===== config.mk =====
export PLATFORM = ihp-sg13g2
export DESIGN_NAME = data_mem_arbiter
export DESIGN_NICKNAME = d
export VERILOG_FILES = /design/src/rtl/data_mem_arbiter.sv
export SDC_FILE = /design/constraint.sdc
export NUM_CORES = 1
export LEC_CHECK = 0
export ABC_CLOCK_PERIOD_IN_PS = 1900
export BUFFER_PORTS_ARGS = -buffer_cell sg13g2_buf_4
export CAP_MARGIN = 15
export CORE_MARGIN = 20
export CORE_UTILIZATION = 40
export DETAILED_ROUTE_END_ITERATION = 10
export GPL_TIMING_DRIVEN = 0
export PLACE_DENSITY_LB_ADDON = 0.05
export SLEW_MARGIN = 20
export SYNTH_ARGS = -nofsm -noshare
export SYNTH_HDL_FRONTEND = slang
export SYNTH_SLANG_ARGS = --single-unit

===== constraint.sdc =====
create_clock -name clk -period 1.9 [get_ports clk]
set_clock_uncertainty 0.2 [all_clocks]
set_input_delay 0.475 -clock clk [delete_from_list [all_inputs] [get_ports clk]]
set_output_delay 0.475 -clock clk [all_outputs]
set_load 0.05 [all_outputs]

===== src/rtl/data_mem_arbiter.sv =====
// Round-robin arbiter sharing one single-port data memory between
// the fetch port (0) and the load/store port (1), one access in flight.
module data_mem_arbiter #(
    parameter int ADDR_W  = 16,
    parameter int WORD_W  = 16,
    parameter int MEM_LAT = 1
) (
    input  logic              clk,
    input  logic              reset,
    input  logic              req0,
    input  logic              req1,
    input  logic              we0,
    input  logic              we1,
    input  logic [ADDR_W-1:0] addr0,
    input  logic [ADDR_W-1:0] addr1,
    input  logic [WORD_W-1:0] wdata0,
    input  logic [WORD_W-1:0] wdata1,
    output logic              gnt0,
    output logic              gnt1,
    output logic              done0,
    output logic              done1,
    output logic [WORD_W-1:0] rdata0,
    output logic [WORD_W-1:0] rdata1,
    output logic              mem_en,
    output logic              mem_we,
    output logic [ADDR_W-1:0] mem_addr,
    output logic [WORD_W-1:0] mem_wdata,
    input  logic [WORD_W-1:0] mem_rdata,
    output logic              busy
);

    typedef enum logic [1:0] {IDLE, ISSUE, WAIT, DONE} state_t;

    state_t     state;
    state_t     state_nxt;
    logic       sel;
    logic       last;
    logic       we_q;
    logic [2:0] cnt;
    logic       elig0;
    logic       elig1;
    logic       any_req;
    logic       win1;
    logic       arb;
    logic       rd_cap;

    // The port finishing in DONE is masked so a held req cannot re-win.
    always_comb begin
        elig0   = req0 && !(state == DONE && !sel);
        elig1   = req1 && !(state == DONE && sel);
        any_req = elig0 || elig1;
        win1    = elig1 && (!elig0 || !last);
        arb     = (state == IDLE || state == DONE) && any_req;
        rd_cap  = state == WAIT && cnt == 3'd0 && !we_q;
    end

    always_ff @(posedge clk or negedge reset) begin
        if (!reset) begin
            state <= IDLE;
        end else begin
            state <= state_nxt;
        end
    end

    always_comb begin
        state_nxt = state;
        unique case (state)
            IDLE:    if (any_req) state_nxt = ISSUE;
            ISSUE:   state_nxt = WAIT;
            WAIT:    if (cnt == 3'd0) state_nxt = DONE;
            DONE:    state_nxt = any_req ? ISSUE : IDLE;
            default: state_nxt = IDLE;
        endcase
    end

    always_comb begin
        mem_en = state == ISSUE;
        mem_we = mem_en && we_q;
        gnt0   = mem_en && !sel;
        gnt1   = mem_en && sel;
        done0  = state == DONE && !sel;
        done1  = state == DONE && sel;
        busy   = state != IDLE;
    end

    always_ff @(posedge clk or negedge reset) begin
        if (!reset) begin
            sel       <= 1'b0;
            last      <= 1'b1;
            we_q      <= 1'b0;
            cnt       <= 3'd0;
            mem_addr  <= '0;
            mem_wdata <= '0;
            rdata0    <= '0;
            rdata1    <= '0;
        end else begin
            if (arb) begin
                sel       <= win1;
                last      <= win1;
                we_q      <= win1 ? we1 : we0;
                mem_addr  <= win1 ? addr1 : addr0;
                mem_wdata <= win1 ? wdata1 : wdata0;
            end
            if (state == ISSUE) begin
                cnt <= 3'(MEM_LAT - 1);
            end else if (state == WAIT && cnt != 3'd0) begin
                cnt <= cnt - 3'd1;
            end
            if (rd_cap && !sel) rdata0 <= mem_rdata;
            if (rd_cap && sel)  rdata1 <= mem_rdata;
        end
    end

endmodule


# Yosys cells after proc, flatten, opt, wreduce, memory -nomap -nowiden
# Index checks and enable logic that the tools add are counted.
# word_totals
elab_cells,53
mem_bits_rw,0
mem_bits_ro,0
latchBits,0
inputBits,86
memories,0
ff_bits,72
# op_classes
n_eq_ne,5
mul,0
add_sub_neg,1
reduce_logical,29
div_mod_pow,0
shift,0
n_mux,9
n_bitwise,0
n_lt_le_gt_ge,0
# ops
operator,n
$mux 16,2
$logic_and 1x1->1,14
$pmux 2 s4,1
$logic_not 1->1,6
$mux 3,2
$eq 2x2->1 const B,2
$mux 2,2
$reduce_bool 2->1,2
$logic_not 3->1,1
$logic_or 1x1->1,3
$reduce_bool 3->1,1
$sub 3x1->3 const B,1
$eq 2x1->1 const B,1
$logic_not 2->1,1
$mux 1,2
$ne 2x1->1 const B,1
$ne 2x2->1 const B,1
$reduce_and 2->1,1

# Longest topological paths before layout
# depth
depth_word,8
ltp_mapped,8

# Worst setup path after synthesis
# Ideal clock, no wire load.
# synth_timing
kind,flip-flop to output port
from,reg state[0]
to,out gnt0
slack_ns,0.209
arrival_ns,1.016
stages_incl_launch_ff,4
required_time_ns,1.225
path_cell_list,dfrbpq_1 > buf_8 > nor2b_1 > and2_1
# synth_between
elab_chain_cells,2
# synth_lines
element,line_no,text
from (decl),34,state_t state;
from (signal assigned),61,state <= state_nxt;
$eq 2x1->1,77,mem_en = state == ISSUE;
via mem_en,24,"output logic mem_en,"
$logic_and 1x1->1,79,gnt0 = mem_en && !sel;
to (decl),18,"output logic gnt0,"
# The timed path passes the listed nets, and every way through them passes these cells.

# Worst setup path in the final report
# layout_timing
from,reg state[0]
to,out gnt1
# layout_between
elab_chain_cells,2
# layout_lines
element,line_no,text
$eq 2x1->1,77,
$logic_and 1x1->1,80,gnt1 = mem_en && sel;
to (decl),19,"output logic gnt1,"
# No other way between the ends.

==> impl_metrics.tcl <==
set metrics [dict create \
    drv_fanout 1 \
    slew_violations 0 \
    row_count 31 \
    wl_per_cell_um 29.8 \
    cp_data_required_time_ns 1.22 \
    slew_headroom_pct 90.6 \
    netlist_instances 300 \
    core_mm2 0.0141 \
    p_leak_nw 414 \
    die_w_um 161 \
    hold_path_depth 2 \
    crit_chain "buf_8 -> buf_1 -> nor2b_2 -> and2_1 -> buf_4" \
    wl_metal2_um 8050 \
    grt_antenna_before_repair 0 \
    worst_pin_slew_ns 0.235 \
    die_y_um 161 \
    rsz0062_at_grt "false" \
    dp_cells 487 \
    grt_first_pass_wirelength_um 23200 \
    syn-cell-area_mm2 0.00587 \
    cts_buffer_depth 2 \
    clock-sinks 72 \
    clkTransAtPathRegs_ns 0.03 \
    dr.pass1.iters 5 \
    io_pins 157 \
    cp_slowest_cell "dfrbpq_1" \
    detail-route-antenna-nets 0 \
    io_buffers 154 \
    period_minus_slack_ns 1.81 \
    remaining_drc_errors 0 \
    h-tree-depth 4 \
    syn_avg_cell_area_um2 19.6 \
    maxCapViolCount 0 \
    route.vias.total 2923 \
    grt-ovfl-total 0 \
    postLayoutCellArea_mm2 0.00881 \
    routed_via_density 5.66 \
    stdcell_count 516 \
    drive_above_1_share_pct 34.9 \
    worst_r2r_path_depth 8 \
    dpl.hpwl_um 12600 \
    yosysUniqueCellTypes 23 \
    finalCritPeriodShare_pct 95.4 \
    setup_ws_ns 0.0869 \
    status "finished with violations" \
    clock.fmax_mhz 552 \
    die_area_mm2 0.0260 \
    wl_um 15400 \
    cp_num_buf_inv 3 \
    cpPeakStageDelay_ns 0.19 \
    synth_top_area_share_pct 60.1 \
    grt_usage_pct 8.20 \
    yosysTopAreaCell "dfrbpq_1" \
    critical_path_depth 5 \
    violations "max-fanout violations" \
    cts_buffers 17 \
    areaGrowthSynthToFinish_pct 50.2 \
    grt_pass1_vias 3184 \
    tap_cells 0 \
    yosysSeqAreaShare_pct 60.1 \
    total_power_mw 7.89 \
    critPathLaunchType "register" \
    path_max_fanout 8 \
    peakVddDrop_uv 15700 \
    place_ws_ns -0.193 \
    gp_congestion 0.565 \
    metal4_length_um 162 \
    synth_area_leaders "dfrbpq_1 (60%), nand3_1 (15%), mux2_1 (10%)" \
    finalSetupTns_ns 0 \
    diodes 0 \
    synth_seq_cells 72 \
    ys.warnings.count 1 \
    grt_max_degree 17 \
    hold_path_class "register to register" \
    clockRootBuffer "buf_4" \
    path_class "register to output port" \
    route.metal3.wl_um 7170 \
    cts_hold_buf 0 \
    fillers 689 \
    pwr_density_cell_mw_per_mm2 895 \
    initial_core_util_pct 41.5 \
    cts_tree "built" \
    setup_viol 0 \
    synth_nets 386 \
    clock_latency_ns 0.34 \
    end_kind "output port" \
    place_area_mm2 0.00834 \
    nets 596 \
    cp_top_family "buffers and inverters" \
    arrival_ns 1.14 \
    first_iter_violations 137 \
    hold_violations 0 \
]
[worst reg2reg max path, stage by stage, from the launching register on]
cell and delay, ns:
dfrbpq_1 0.17, buf_4 0.08, buf_1 0.15, nand2b_1 0.13, or4_1 0.24, nor3_2 0.17, buf_8 0.12, buf_2 0.15
mux2_1 0.19
[flip-flops by register name, summed over array words and instances (netlist names)]
signal,flops
mem_wdata,16
mem_addr,16
state,2
last,1
sel,1
rdata0,16
we_q,1
rdata1,16
cnt,3
[per-layer routing]
metal   vias to the layer above  track usage (%)  part of all wire, %
Metal5                        -                0                    0
Metal3                       35             13.3                   47
Metal4                        0                0                  1.1
Metal1                     1539                -                    -
Metal2                     1349             20.3                   52
[metrics by stage]
stage | hold slack [ns] | utilization, %
4_1_cts | 0.0998 | 62.3
6_report | 0.101 | 62.4
3_5_place_dp | 0.0905 | 59.1
5_1_grt | 0.0999 | 62.4
2_1_floorplan | 0.0733 | -
3_3_place_gp | 0.0863 | 57.4
[synthesized netlist by cell type (all sizes together)]
cell type and count:
nand3 99, dfrbpq 72, nand2 35, mux2 33, buf 24, and2 5, inv 5, nand2b 4
nor3 4, o21ai 4, a22oi 3, nor2b 3, a21o 2, a21oi 1, and3 1, nand3b 1
nor2 1, nor4 1, or2 1, or4 1
[layout make-up]
cell class / instances / area, um2 / area share (%)
repair buffers: 191 / 2510 / 28.5
multi-input cells: 199 / 2080 / 23.7
plain buffers: 24 / 230 / 2.61
clock inverters: 8 / 43.5 / 0.494
clock buffers: 17 / 392 / 4.45
flip-flops and latches: 72 / 3530 / 40.0
inverters: 5 / 27.2 / 0.309
[cells in the final DEF, fill, tap and decap left out, types with 4 or more instances in the layout]
cell      netlist  layout
buf_4           1     156
nand2b_1        4       4
inv_1           5      13
and2_1          5       5
dfrbpq_1       72      72
mux2_1         33      33
nand3_1        99      99
buf_8           3      19
o21ai_1         4       4
nand2_1        35      35
buf_1          20      55
[what timing repair did]
action / CTS / global route
gates cloned: 0 / 0
setup buffers: 2 / 2
pin swaps: 2 / 0
resized for setup: 1 / 2
endpoints found under the setup margin: 19 / 19
endpoints found under the hold margin: 0 / 0
[report_power, final]
group          internal, mW  total [mW]  switching [mW]
Combinational          1.42        3.51            2.09
Sequential             3.06        3.32           0.257
Clock                 0.647        1.06           0.414
[kinds of logic after synthesis]
kind of cell | count (synthesis) | synth area share [%]
AOI/OAI and AO/OA | 10 | 1.76
buffers and inverters | 29 | 4.39
DFF | 72 | 60.1
muxes | 33 | 10.2
and+or+nand+nor | 156 | 23.5
[final timing paths]
| kind | start | slack (ns) | to |
|---|---|---|---|
| min reg2reg | last$_DFFE_PN1P_ | 0.10 | last$_DFFE_PN1P_ |
| max in group asynchronous | reset | 0.62 | mem_addr[10]$_DFFE_PN0P_ |
| min in group asynchronous | reset | 0.31 | mem_wdata[15]$_DFFE_PN0P_ |
| min | last$_DFFE_PN1P_ | 0.10 | last$_DFFE_PN1P_ |
| max | state[0]$_DFFE_PN0P_ | 0.09 | gnt1 |
| max reg2reg | state[1]$_DFFE_PN0P_ | 0.18 | rdata1[8]$_DFFE_PN0P_ |
No activity file was read; power rests on OpenSTA's default activity.
